## config.mk

```make
export PLATFORM = ihp-sg13g2
export DESIGN_NAME = hazard_md_ctrl
export DESIGN_NICKNAME = d
export VERILOG_FILES = /design/src/rtl/hazard_md_ctrl.sv
export SDC_FILE = /design/constraint.sdc
export NUM_CORES = 1
export LEC_CHECK = 0
export ABC_AREA = 1
export BUFFER_PORTS_ARGS = -buffer_cell sg13g2_buf_4
export CORE_UTILIZATION = 28
export CTS_BUF_LIST = sg13g2_buf_2
export CTS_CLUSTER_DIAMETER = 80
export DETAILED_ROUTE_END_ITERATION = 10
export SLEW_MARGIN = 10
export SYNTH_ARGS = -nofsm -noshare
export SYNTH_HDL_FRONTEND = slang
export SYNTH_SLANG_ARGS = --single-unit
```

## constraint.sdc

```tcl
create_clock -name Clk -period 4 [get_ports Clk]
set_input_delay 0.8 -clock Clk [delete_from_list [all_inputs] [get_ports Clk]]
set_output_delay 0.8 -clock Clk [all_outputs]
set_load 0.02 [all_outputs]
```

## src/rtl/hazard_md_ctrl.sv

```systemverilog
// Hazard detection and HI/LO multiply/divide sequencing for the five-stage core.
// All state advances on the falling edge of Clk, in step with the pipeline registers.
module hazard_md_ctrl #(
    parameter int MULT_CYCLES = 5,
    parameter int DIV_CYCLES  = 10,
    parameter int CNT_W       = 4
) (
    input  logic        Clk,
    input  logic        Reset,
    input  logic [4:0]  Rs_D,
    input  logic [4:0]  Rt_D,
    input  logic [1:0]  Tuse_Rs_D,
    input  logic [1:0]  Tuse_Rt_D,
    input  logic        UseMd_D,
    input  logic [4:0]  WriteReg_E,
    input  logic [4:0]  WriteReg_M,
    input  logic        RegWrite_E,
    input  logic        RegWrite_M,
    input  logic [1:0]  Tnew_E,
    input  logic [1:0]  Tnew_M,
    input  logic        Start_E,
    input  logic        IsDiv_E,
    output logic        Stall,
    output logic        Flush_E,
    output logic        Busy,
    output logic        MdDone,
    output logic [15:0] StallCnt
);

    typedef enum logic [0:0] {
        ST_IDLE = 1'b0,
        ST_BUSY = 1'b1
    } md_state_e;

    localparam logic [CNT_W-1:0] MULT_LOAD = CNT_W'(MULT_CYCLES);
    localparam logic [CNT_W-1:0] DIV_LOAD  = CNT_W'(DIV_CYCLES);
    localparam logic [CNT_W-1:0] CNT_ONE   = CNT_W'(1);
    localparam logic [15:0]      STALL_MAX = 16'hFFFF;

    md_state_e        state_q, state_d;
    logic [CNT_W-1:0] cnt_q, cnt_d;
    logic             md_done_q, md_done_d;
    logic [15:0]      stall_cnt_q, stall_cnt_d;

    logic rs_haz;
    logic rt_haz;
    logic md_haz;

    // A source stalls only if a producer in E or M will not have its value
    // ready by the time this instruction needs it; $0 is hard-wired zero.
    function automatic logic src_hazard(
        input logic [4:0] src,
        input logic [1:0] tuse,
        input logic       rw_e,
        input logic [4:0] wr_e,
        input logic [1:0] tnew_e,
        input logic       rw_m,
        input logic [4:0] wr_m,
        input logic [1:0] tnew_m
    );
        logic hit_e;
        logic hit_m;
        hit_e = rw_e && (wr_e == src) && (tnew_e > tuse);
        hit_m = rw_m && (wr_m == src) && (tnew_m > tuse);
        return (src != 5'd0) && (hit_e || hit_m);
    endfunction

    always_comb begin
        rs_haz = src_hazard(Rs_D, Tuse_Rs_D, RegWrite_E, WriteReg_E, Tnew_E,
                            RegWrite_M, WriteReg_M, Tnew_M);
        rt_haz = src_hazard(Rt_D, Tuse_Rt_D, RegWrite_E, WriteReg_E, Tnew_E,
                            RegWrite_M, WriteReg_M, Tnew_M);
        // Start_E counts as busy so a HI/LO user directly behind a starting
        // mult/div is held before the unit has even registered the start.
        md_haz = UseMd_D && ((state_q == ST_BUSY) || Start_E);
    end

    assign Stall    = rs_haz || rt_haz || md_haz;
    assign Flush_E  = Stall;
    assign Busy     = (state_q == ST_BUSY);
    assign MdDone   = md_done_q;
    assign StallCnt = stall_cnt_q;

    always_comb begin
        // NOTE: every signal driven here gets a default first, so no path
        // through the case can leave one unassigned and infer a latch.
        state_d     = state_q;
        cnt_d       = cnt_q;
        md_done_d   = 1'b0;
        stall_cnt_d = stall_cnt_q;

        case (state_q)
            ST_IDLE: begin
                if (Start_E) begin
                    state_d = ST_BUSY;
                    cnt_d   = IsDiv_E ? DIV_LOAD : MULT_LOAD;
                end
            end
            ST_BUSY: begin
                // A Start_E seen here cannot be legal and is dropped.
                if (cnt_q == CNT_ONE) begin
                    state_d   = ST_IDLE;
                    cnt_d     = '0;
                    md_done_d = 1'b1;
                end else begin
                    cnt_d = cnt_q - CNT_ONE;
                end
            end
            default: begin
                state_d = ST_IDLE;
                cnt_d   = '0;
            end
        endcase

        if (Stall && (stall_cnt_q != STALL_MAX)) begin
            stall_cnt_d = stall_cnt_q + 16'd1;
        end
    end

    // NOTE: state registers use non-blocking assignments so every flop samples
    // the values from before this edge, independent of statement order.
    always_ff @(negedge Clk) begin
        if (Reset) begin
            state_q     <= ST_IDLE;
            cnt_q       <= '0;
            md_done_q   <= 1'b0;
            stall_cnt_q <= '0;
        end else begin
            state_q     <= state_d;
            cnt_q       <= cnt_d;
            md_done_q   <= md_done_d;
            stall_cnt_q <= stall_cnt_d;
        end
    end

endmodule
```

=== After elaboration in Yosys (flattened, before gate mapping) ===
Cells that the tools add are included.

* Multiplexer cells: 8
* Bitwise gates (word level): 1
* Reductions and logical operators: 20
* Eq/ne operators: 7
* Magnitude comparators: 4
* $add $sub $neg: 2

{| class="wikitable"
|+ Operators by type and width
! operator !! count
|-
| 5-bit == test || 4
|-
| 16-bit by 1-bit adder with 16-bit output, second input constant || 1
|-
| 16-bit inequality test, second input constant || 1
|-
| 1-bit logical AND || 12
|-
| 4-bit two-way mux || 3
|-
| 5-bit nonzero test || 2
|-
| 2-bit greater-than comparator || 4
|-
| 4-bit one-hot mux with 2 select lines || 1
|-
| 1-bit logical OR || 5
|-
| 4-bit by 1-bit == test with 1-bit output, second input constant || 1
|-
| 4-bit by 1-bit subtractor with 4-bit output, second input constant || 1
|-
| 1-bit two-way mux || 3
|-
| 2-bit inequality test, second input constant || 1
|-
| 1-bit one-hot mux with 2 select lines || 1
|-
| 2-bit OR reduction || 1
|-
| 1-bit NOT || 1
|}

* Register bits: 22
* Word-level logic and storage cells: 46

=== Logic depth before layout (Yosys ltp) ===
Gate-level depths: netlist of the first run.

* Depth after elaboration: 8
* Mapped depth: 12
* Depth with buffers taken out: 11

==> results of run 1 <==
## state kept, by name, summed over array words and instances (netlist names)
name / flops
Busy: 1
MdDone: 1
StallCnt: 16
cnt_q: 4
## Yosys cell counts
cell | number | area (um2)
nand4_1 | 5 | 54.43
nor3_2 | 3 | 48.99
o21ai_1 | 8 | 72.58
a22oi_1 | 5 | 54.24
nor2b_1 | 1 | 9.072
a21oi_1 | 12 | 108.9
buf_4 | 3 | 43.55
nand2b_1 | 5 | 45.36
nor2_1 | 30 | 217.7
dfrbpq_1 | 22 | 1078
inv_1 | 26 | 141.5
nor3_1 | 4 | 36.29
xor2_1 | 15 | 217.7
nand2_2 | 2 | 21.77
buf_2 | 1 | 9.072
nor4_1 | 6 | 65.32
buf_1 | 2 | 14.52
xnor2_1 | 12 | 174.2
nand2_1 | 27 | 196.0
and2_1 | 1 | 9.072
a221oi_1 | 2 | 29.03
nand3_1 | 24 | 217.7
tiehi | 1 | 7.258
## area by class of cell
| cell class | instances | area [um2] | share of cell area [%] |
|---|---|---|---|
| Multi-Input combinational cell | 162 | 1593 | 39.18 |
| Sequential cell | 22 | 1080 | 26.55 |
| Timing Repair Buffer | 68 | 921.7 | 22.67 |
| Tie cell | 22 | 159.7 | 3.927 |
| Inverter | 25 | 136.1 | 3.347 |
| Clock inverter | 24 | 130.6 | 3.213 |
| Clock buffer | 5 | 45.36 | 1.116 |
## stage by stage
step	instance area, um2	setup WS (ns)
6_report	4066	0.1283
2_1_floorplan	3025	0.1555
3_5_place_dp	3856	-0.04040
3_3_place_gp	3856	-0.05974
5_1_grt	4066	-0.004831
4_1_cts	4033	0.006976
## per-layer routing
layer / share of wire, % / up-vias
Metal5: 0 / -
Metal2: 60 / 653
Metal3: 38 / 21
Metal1: - / 928
Metal4: 2.2 / 0
## power breakdown
group | internal [mW] | switching [mW]
Combinational | 0.0589 | 0.0559
Clock | 0.0436 | 0.0798
Sequential | 0.318 | 0.0114
Total | 0.420 | 0.147
## critical path, delay by kind of cell, from the launching register on
| kind | cells | cell delay (ns) |
|---|---|---|
| buffers and inverters | 5 | 0.42 |
| and+or+nand+nor | 3 | 0.22 |
| DFF | 1 | 0.20 |
## final timing paths
kind                                  start           to  slack [ns]  cells past startpoint
worst max-delay path                   Busy      Flush_E        0.13                      8
worst max register to register  StallCnt[1]  StallCnt[3]        1.89                     11
worst min register to register     cnt_q[2]     cnt_q[2]        0.31                      2
worst min-delay path               cnt_q[2]     cnt_q[2]        0.31                      2
## placed cells by master (no fill, tap or decap)
cell / count
a21oi_1: 12
a221oi_1: 2
a22oi_1: 5
and2_1: 1
buf_1: 10
buf_2: 7
buf_4: 54
buf_8: 2
dfrbpq_1: 21
dfrbpq_2: 1
inv_1: 49
nand2_1: 27
nand2_2: 2
nand2b_1: 5
nand3_1: 24
nand4_1: 5
nor2_1: 29
nor2_2: 1
nor2b_1: 1
nor3_1: 4
nor3_2: 3
nor4_1: 5
nor4_2: 1
o21ai_1: 8
tiehi: 22
xnor2_1: 12
xor2_1: 15
## what timing repair did
action / CTS / global route
endpoints found under the hold margin: 0 / 0
setup endpoints to repair: 2 / 13
resized for setup: 0 / 4
pin swaps: 1 / 1
setup buffers: 1 / 2
## cell families after synthesis
family | Yosys count | share of synthesized area (%)
XOR/XNOR | 27 | 13.65
flip-flops | 22 | 37.53
other | 1 | 0.2527
AND/OR/NAND/NOR | 108 | 32.09
AO/OA/AOI/OAI | 27 | 9.217
buffers and inverters | 32 | 7.265
==> metrics.txt, run 1 <==
Core Region 9907 um2; Residual DRC 0; GRT Resource Usage Total 4.878%; register area share after synthesis 37.53%; Metal2 WL 3.810 mm; Vias/cell 4.884; Buffers on Ports 54; max-fanout violation count 0; Yosys cell types 23; Finished Layout Cells 328; FP Rows 26; CTS root buffer buf_2; Metal4 usage 0%; CTS tree done; Most common cell on crit path buf_1; clk slew on worst S/H paths 0.04 ns; Syn Std Cell Area 2872 um2; Metal3 WL post-DR 2.406 mm; crit end category primary output; worst vdd ir 2.317 mV; Cells after Synth 217; crit-path cells nor2_2 -> inv_1 -> nand2_1 -> nand3_1 -> buf_2 -> buf_1 -> buf_1 -> buf_4; Post-DRT Antenna Nets 0; Max-cap violations 0; CP max FO 4; Metal2 global-route usage 13.39%; #FFs+latches synth 22; total number of vias 1602; fin util 41.04%; layer with the highest usage Metal2; vias in the first global route 1643; global routing usage on Metal3 6.899%; Inserted Clock Buffers 5; Tap Count 0; # clock sinks 22; DRT iter0 DRCs 86; Leak 382.6 nW; max-slew headroom at the worst pin 89.96%; # hold bufs at CTS 0; routability cong. 0.4663; final hold slack 0.3140 ns; Avg Inst Size Synth 13.24 um2; WL/cell 19.37 um; Critical Path RT 3.20 ns; post-layout power 567.4 uW; Clk Latency, worst-skew pair 0.24 ns; initial antenna violation count 0; placed insts 297; Pre-antenna DRT Iters 4; Ant. Diodes 0; CP arrival 3.07 ns; area added between synthesis and finish 41.57%; Slew @ Worst Pin 0.2517 ns; H-tree depth 2; pwr dens 139.6 nW/um2; global-route wire length before repair 10.06 mm; Setup TNS 0 ns; Ports 55; Ys Warns 1; Final nets 363; total global routing overflow 0; Crit Path Class reg -> out; outcome completed; Worst Skew 0.01509 ns; Slew Viols, Final 0; hold crit path type reg -> reg; pin count of the biggest net entering global routing 9; Initial Util 28.99%; Crit-path slowest cell dfrbpq_2; type of origin of the critical path flop; routed wl Metal4 137 um; CTS Buffer Depth 2; overall die width 136.3 um; die height 136.3 um; Final Setup Violations 0; final hold violation count 0; die area 18570 um2; FILL cells 654; Final HPWL DP 5.140 mm; Post-Route WL 6.354 mm; ratio of cells with drive above 1 in the final layout 21.65%; Max stage delay on crit path 0.20 ns
No activity file was read; power rests on OpenSTA's default activity.
==> inputs of run 2 (changes only) <==
--- a/config.mk
+++ b/config.mk
@@ -11,6 +11,7 @@
 export CTS_BUF_LIST = sg13g2_buf_2
 export CTS_CLUSTER_DIAMETER = 80
 export DETAILED_ROUTE_END_ITERATION = 10
+export SETUP_SLACK_MARGIN = 0.15
 export SLEW_MARGIN = 10
 export SYNTH_ARGS = -nofsm -noshare
 export SYNTH_HDL_FRONTEND = slang
==> metrics.txt, run 2 (synthesis results as in run 1) <==
pin count of the biggest net entering global routing 9; Post-DRT Antenna Nets 0; final hold slack 0.3114 ns; die height 136.3 um; Largest register FFs 16; Vias/cell 4.890; initial antenna violation count 0; CTS Buffer Depth 2; Crit-path slowest cell nor4_2; Ports 55; Post-Route WL 6.590 mm; most common library cell in the layout ignoring fill and taps buf_4; Max-cap violations 0; routability cong. 0.4663; GRT Resource Usage Total 4.928%; Leak 372.3 nW; global-route wire length before repair 10.16 mm; clk slew on worst S/H paths 0.03 ns; crit-path cells buf_4 -> xor2_1 -> nor4_2 -> nand4_1 -> nand2_1 -> nand2_1 -> nand3_1 -> buf_1 -> buf_2 -> nand2_2 -> nand2_2 -> buf_2 -> nor2_2 -> nor2_1; placed insts 297; worst vdd ir 2.364 mV; highest-count cells in the layout ignoring fill and taps buf_4 (50), inv_1 (47), nand2_1 (24), nor2_1 (24), nand3_1 (24); total number of vias 1643; RSZ-0062 raised after global routing true; Slew Viols, Final 0; CP arrival 1.94 ns; Pre-antenna DRT Iters 4; FP Rows 26; FILL cells 641; Max stage delay on crit path 0.16 ns; Buffers on Ports 54; post-place setup slack -0.04040 ns; Core Region 9907 um2; outcome completed; Clk Latency, worst-skew pair 0.24 ns; ratio of cells with drive above 1 in the final layout 27.08%; die area 18570 um2; final hold violation count 0; # clock sinks 22; total global routing overflow 0; vias in the first global route 1651; WL/cell 19.61 um; Final HPWL DP 5.140 mm; H-tree depth 2; Critical Path RT 2.11 ns; Final nets 371; CTS root buffer buf_2; Initial Util 28.99%; Slew @ Worst Pin 0.2454 ns; Worst Skew 0.01715 ns; area added between synthesis and finish 49.72%; CP max FO 6; Inserted Clock Buffers 5; CP Buf/Inv Count 4; type of origin of the critical path input pin; Crit Path Class in -> reg; Tap Count 0; overall die width 136.3 um; Crit path max-delay family simple AND/OR/NAND/NOR gates; hold crit path type reg -> reg; max-slew headroom at the worst pin 90.21%; DRT iter0 DRCs 98; post-layout power 583.4 uW; Residual DRC 0; Ant. Diodes 0; Setup TNS 0 ns; max-fanout violation count 0; Finished Layout Cells 336; pwr dens 135.7 nW/um2; Final Setup Violations 0; CTS tree done; final worst setup slack 0.1760 ns; crit end category flop
## run 2: cell count changes in the layout (fill, tap and decap cells not counted), sizes merged
cell  change
buf       +8
## run 2: layout make-up
type | count | area [um2] | area share (%)
clock inverters | 24 | 130.6 | 3.038
inverters | 25 | 139.7 | 3.249
flip-flops and latches | 22 | 1080 | 25.11
tie cells | 22 | 159.7 | 3.713
repair buffers | 76 | 1092 | 25.40
multi-input cells | 162 | 1653 | 38.44
clock buffers | 5 | 45.36 | 1.055
## run 2: worst min-delay path, delay by kind of cell (launching register included)
| family | cells | cell delay (ns) |
|---|---|---|
| flip-flops | 1 | 0.18 |
| AO/OA/AOI/OAI | 1 | 0.05 |
| AND/OR/NAND/NOR | 1 | 0.04 |
## run 2: path summary, 6_finish.rpt
check             slack [ns]   startpoint  cells past startpoint          end
setup reg to reg        1.87  StallCnt[1]                     11  StallCnt[3]
hold / removal          0.31     cnt_q[2]                      2     cnt_q[2]
setup / recovery        0.18      Rt_D[3]                     14  StallCnt[6]
hold reg to reg         0.31     cnt_q[2]                      2     cnt_q[2]
## run 2: through the flow
stage	cell area [um2]	utilization, %
global route	4300	43.41
CTS	4086	41.25
global placement	3856	38.92
floorplan	3025	-
detailed placement	3856	38.92
finish	4300	43.41
## run 2: routing by layer
| layer | global-route usage, % | up-vias | routed length, um |
|---|---|---|---|
| Metal1 | - | 947 | - |
| Metal5 | 0 | - | 0 |
| Metal4 | 0 | 0 | 103 |
| Metal2 | 13.65 | 673 | 4037 |
| Metal3 | 6.879 | 23 | 2450 |
## run 2: report_power, final
part | switching [mW] | internal (mW)
logic | 0.0602 | 0.0700
clock network | 0.0801 | 0.0436
registers | 0.0116 | 0.318
total | 0.152 | 0.431
## run 2: repair_timing
| action | in CTS | in global routing |
|---|---|---|
| setup buffers | 5 | 6 |
| pin swaps | 3 | 20 |
| setup endpoints to repair | 2 | 17 |
| hold buffers | 0 | 0 |
| gates resized for setup | 6 | 26 |
==> inputs of run 3 (changes only) <==
--- a/config.mk
+++ b/config.mk
@@ -11,6 +11,7 @@
 export CTS_BUF_LIST = sg13g2_buf_2
 export CTS_CLUSTER_DIAMETER = 80
 export DETAILED_ROUTE_END_ITERATION = 10
+export REMOVE_ABC_BUFFERS = 1
 export SETUP_SLACK_MARGIN = 0.15
 export SLEW_MARGIN = 10
 export SYNTH_ARGS = -nofsm -noshare
==> metrics.txt, run 3 (synthesis results as in run 1) <==
outcome completed; vias in the first global route 1678; Final nets 370; crit end category primary output; Logic pwr share 22.2%; post-place setup slack 0.009641 ns; Pre-antenna DRT Iters 4; FP Rows 26; Residual DRC 0; Post-Route WL 6.647 mm; worst vdd ir 1.170 mV; die height 136.3 um; ratio of cells with drive above 1 in the final layout 24.78%; Slew Viols, Final 0; CTS Buffer Depth 2; Slew @ Worst Pin 0.2589 ns; final worst setup slack 0.2149 ns; sw power 150.6 uW; Cell Area, Placed 3848 um2; most common library cell in the layout ignoring fill and taps buf_4; pin count of the biggest net entering global routing 9; Inserted Clock Buffers 5; Net Sw Frac 25.98%; Ports 55; pwr dens 137.1 nW/um2; CTS root buffer buf_2; hold crit path type reg -> reg; FILL cells 625; Ant. Diodes 0; r2r worst-path depth 11; Clock power frac 21.1%; clk slew on worst S/H paths 0.03 ns; Critical Path RT 3.20 ns; global-route wire length before repair 10.66 mm; RSZ-0062 raised after global routing true; overall die width 136.3 um; final hold violation count 0; CP arrival 2.99 ns; Crit Path Class reg -> out; GRT Resource Usage Total 5.084%; Initial Util 28.99%; Final Cell Area 4228 um2; Max-cap violations 0; CP max FO 5; Core Region 9907 um2; initial antenna violation count 0; post-layout power 579.7 uW; routability cong. 0.4672; CTS tree done; type of origin of the critical path flop; H-tree depth 2; DRT iter0 DRCs 102; Worst Skew 0.01179 ns; die area 18570 um2; Clk Latency, worst-skew pair 0.24 ns; final hold slack 0.3158 ns; total global routing overflow 0; Buffers on Ports 54; area added between synthesis and finish 47.19%; Final Setup Violations 0; total number of vias 1694; Vias/cell 5.057; max-fanout violation count 0; Leak 380.3 nW; Post-DRT Antenna Nets 0; Pint 428.7 uW; # clock sinks 22; max-slew headroom at the worst pin 89.68%; hold path cells 2; Tap Count 0; highest-count cells in the layout ignoring fill and taps buf_4 (52), inv_1 (48), nor2_1 (29); Final HPWL DP 5.388 mm; Largest register FFs 16; WL/cell 19.84 um; Sequential Power Share 56.7%
## run 3: changes by cell type in the layout (fill, tap and decap cells not counted)
cell / before / now
a21oi_1: 11 / 12
a21oi_2: 1 / 0
buf_1: 12 / 13
buf_16: 1 / 0
buf_2: 10 / 8
buf_4: 50 / 52
buf_8: 8 / 7
inv_1: 47 / 48
inv_2: 2 / 1
nand2_1: 24 / 23
nand2_2: 5 / 6
nor2_1: 24 / 29
nor2_2: 6 / 1
## run 3: power groups by stage
stage                     sequential (mW)  clock (mW)  combinational, mW
final                               0.329       0.123              0.128
after global routing                0.330       0.151              0.141
after CTS                           0.329       0.124              0.116
after detailed placement            0.332      0.0245              0.114
after global placement              0.331      0.0245              0.112
after floorplan                     0.335      0.0245             0.0497
## run 3: worst paths after layout
path / start / endpoint / slack [ns]
max: Busy / Stall / 0.21
min: cnt_q[2] / cnt_q[2] / 0.32
max reg2reg: StallCnt[0] / StallCnt[4] / 1.81
min reg2reg: cnt_q[2] / cnt_q[2] / 0.32
## run 3: repair_timing
action | in CTS | in global routing
hold buffers | 0 | 0
endpoints found under the setup margin | 2 | 18
pin swaps | 1 | 5
setup buffers | 4 | 7
resized for setup | 3 | 17
## run 3: final cells by class
type | instances | area (um2) | share of cell area [%]
clock buffer | 5 | 45.36 | 1.073
clock inverter | 24 | 130.6 | 3.090
inverter | 25 | 137.9 | 3.262
multi-input combinational | 162 | 1633 | 38.63
sequential | 22 | 1080 | 25.54
tie | 22 | 159.7 | 3.777
timing repair buffer | 75 | 1041 | 24.64
## run 3: through the flow
step / setup TNS (ns) / std cells / utilization [%]
floorplan: -5.131 / 232 / -
global placement: 0 / 296 / 38.85
detailed placement: 0 / 296 / 38.85
CTS: 0 / 328 / 40.93
global route: 0 / 335 / 42.67
finish: 0 / 335 / 42.67
## run 3: metal layers
metal	GRT usage [%]	wire length, um	vias to the layer above
Metal5	0	0	-
Metal4	0	179	0
Metal3	6.762	2328	35
Metal2	14.51	4138	706
Metal1	-	-	953
## run 3: critical path: stages, from the launching register on
cell	delay (ns)
dfrbpq_2	0.18
nor2_2	0.06
inv_2	0.05
nand2_2	0.03
nand3_1	0.09
buf_2	0.12
buf_8	0.08
buf_8	0.07
buf_8	0.07
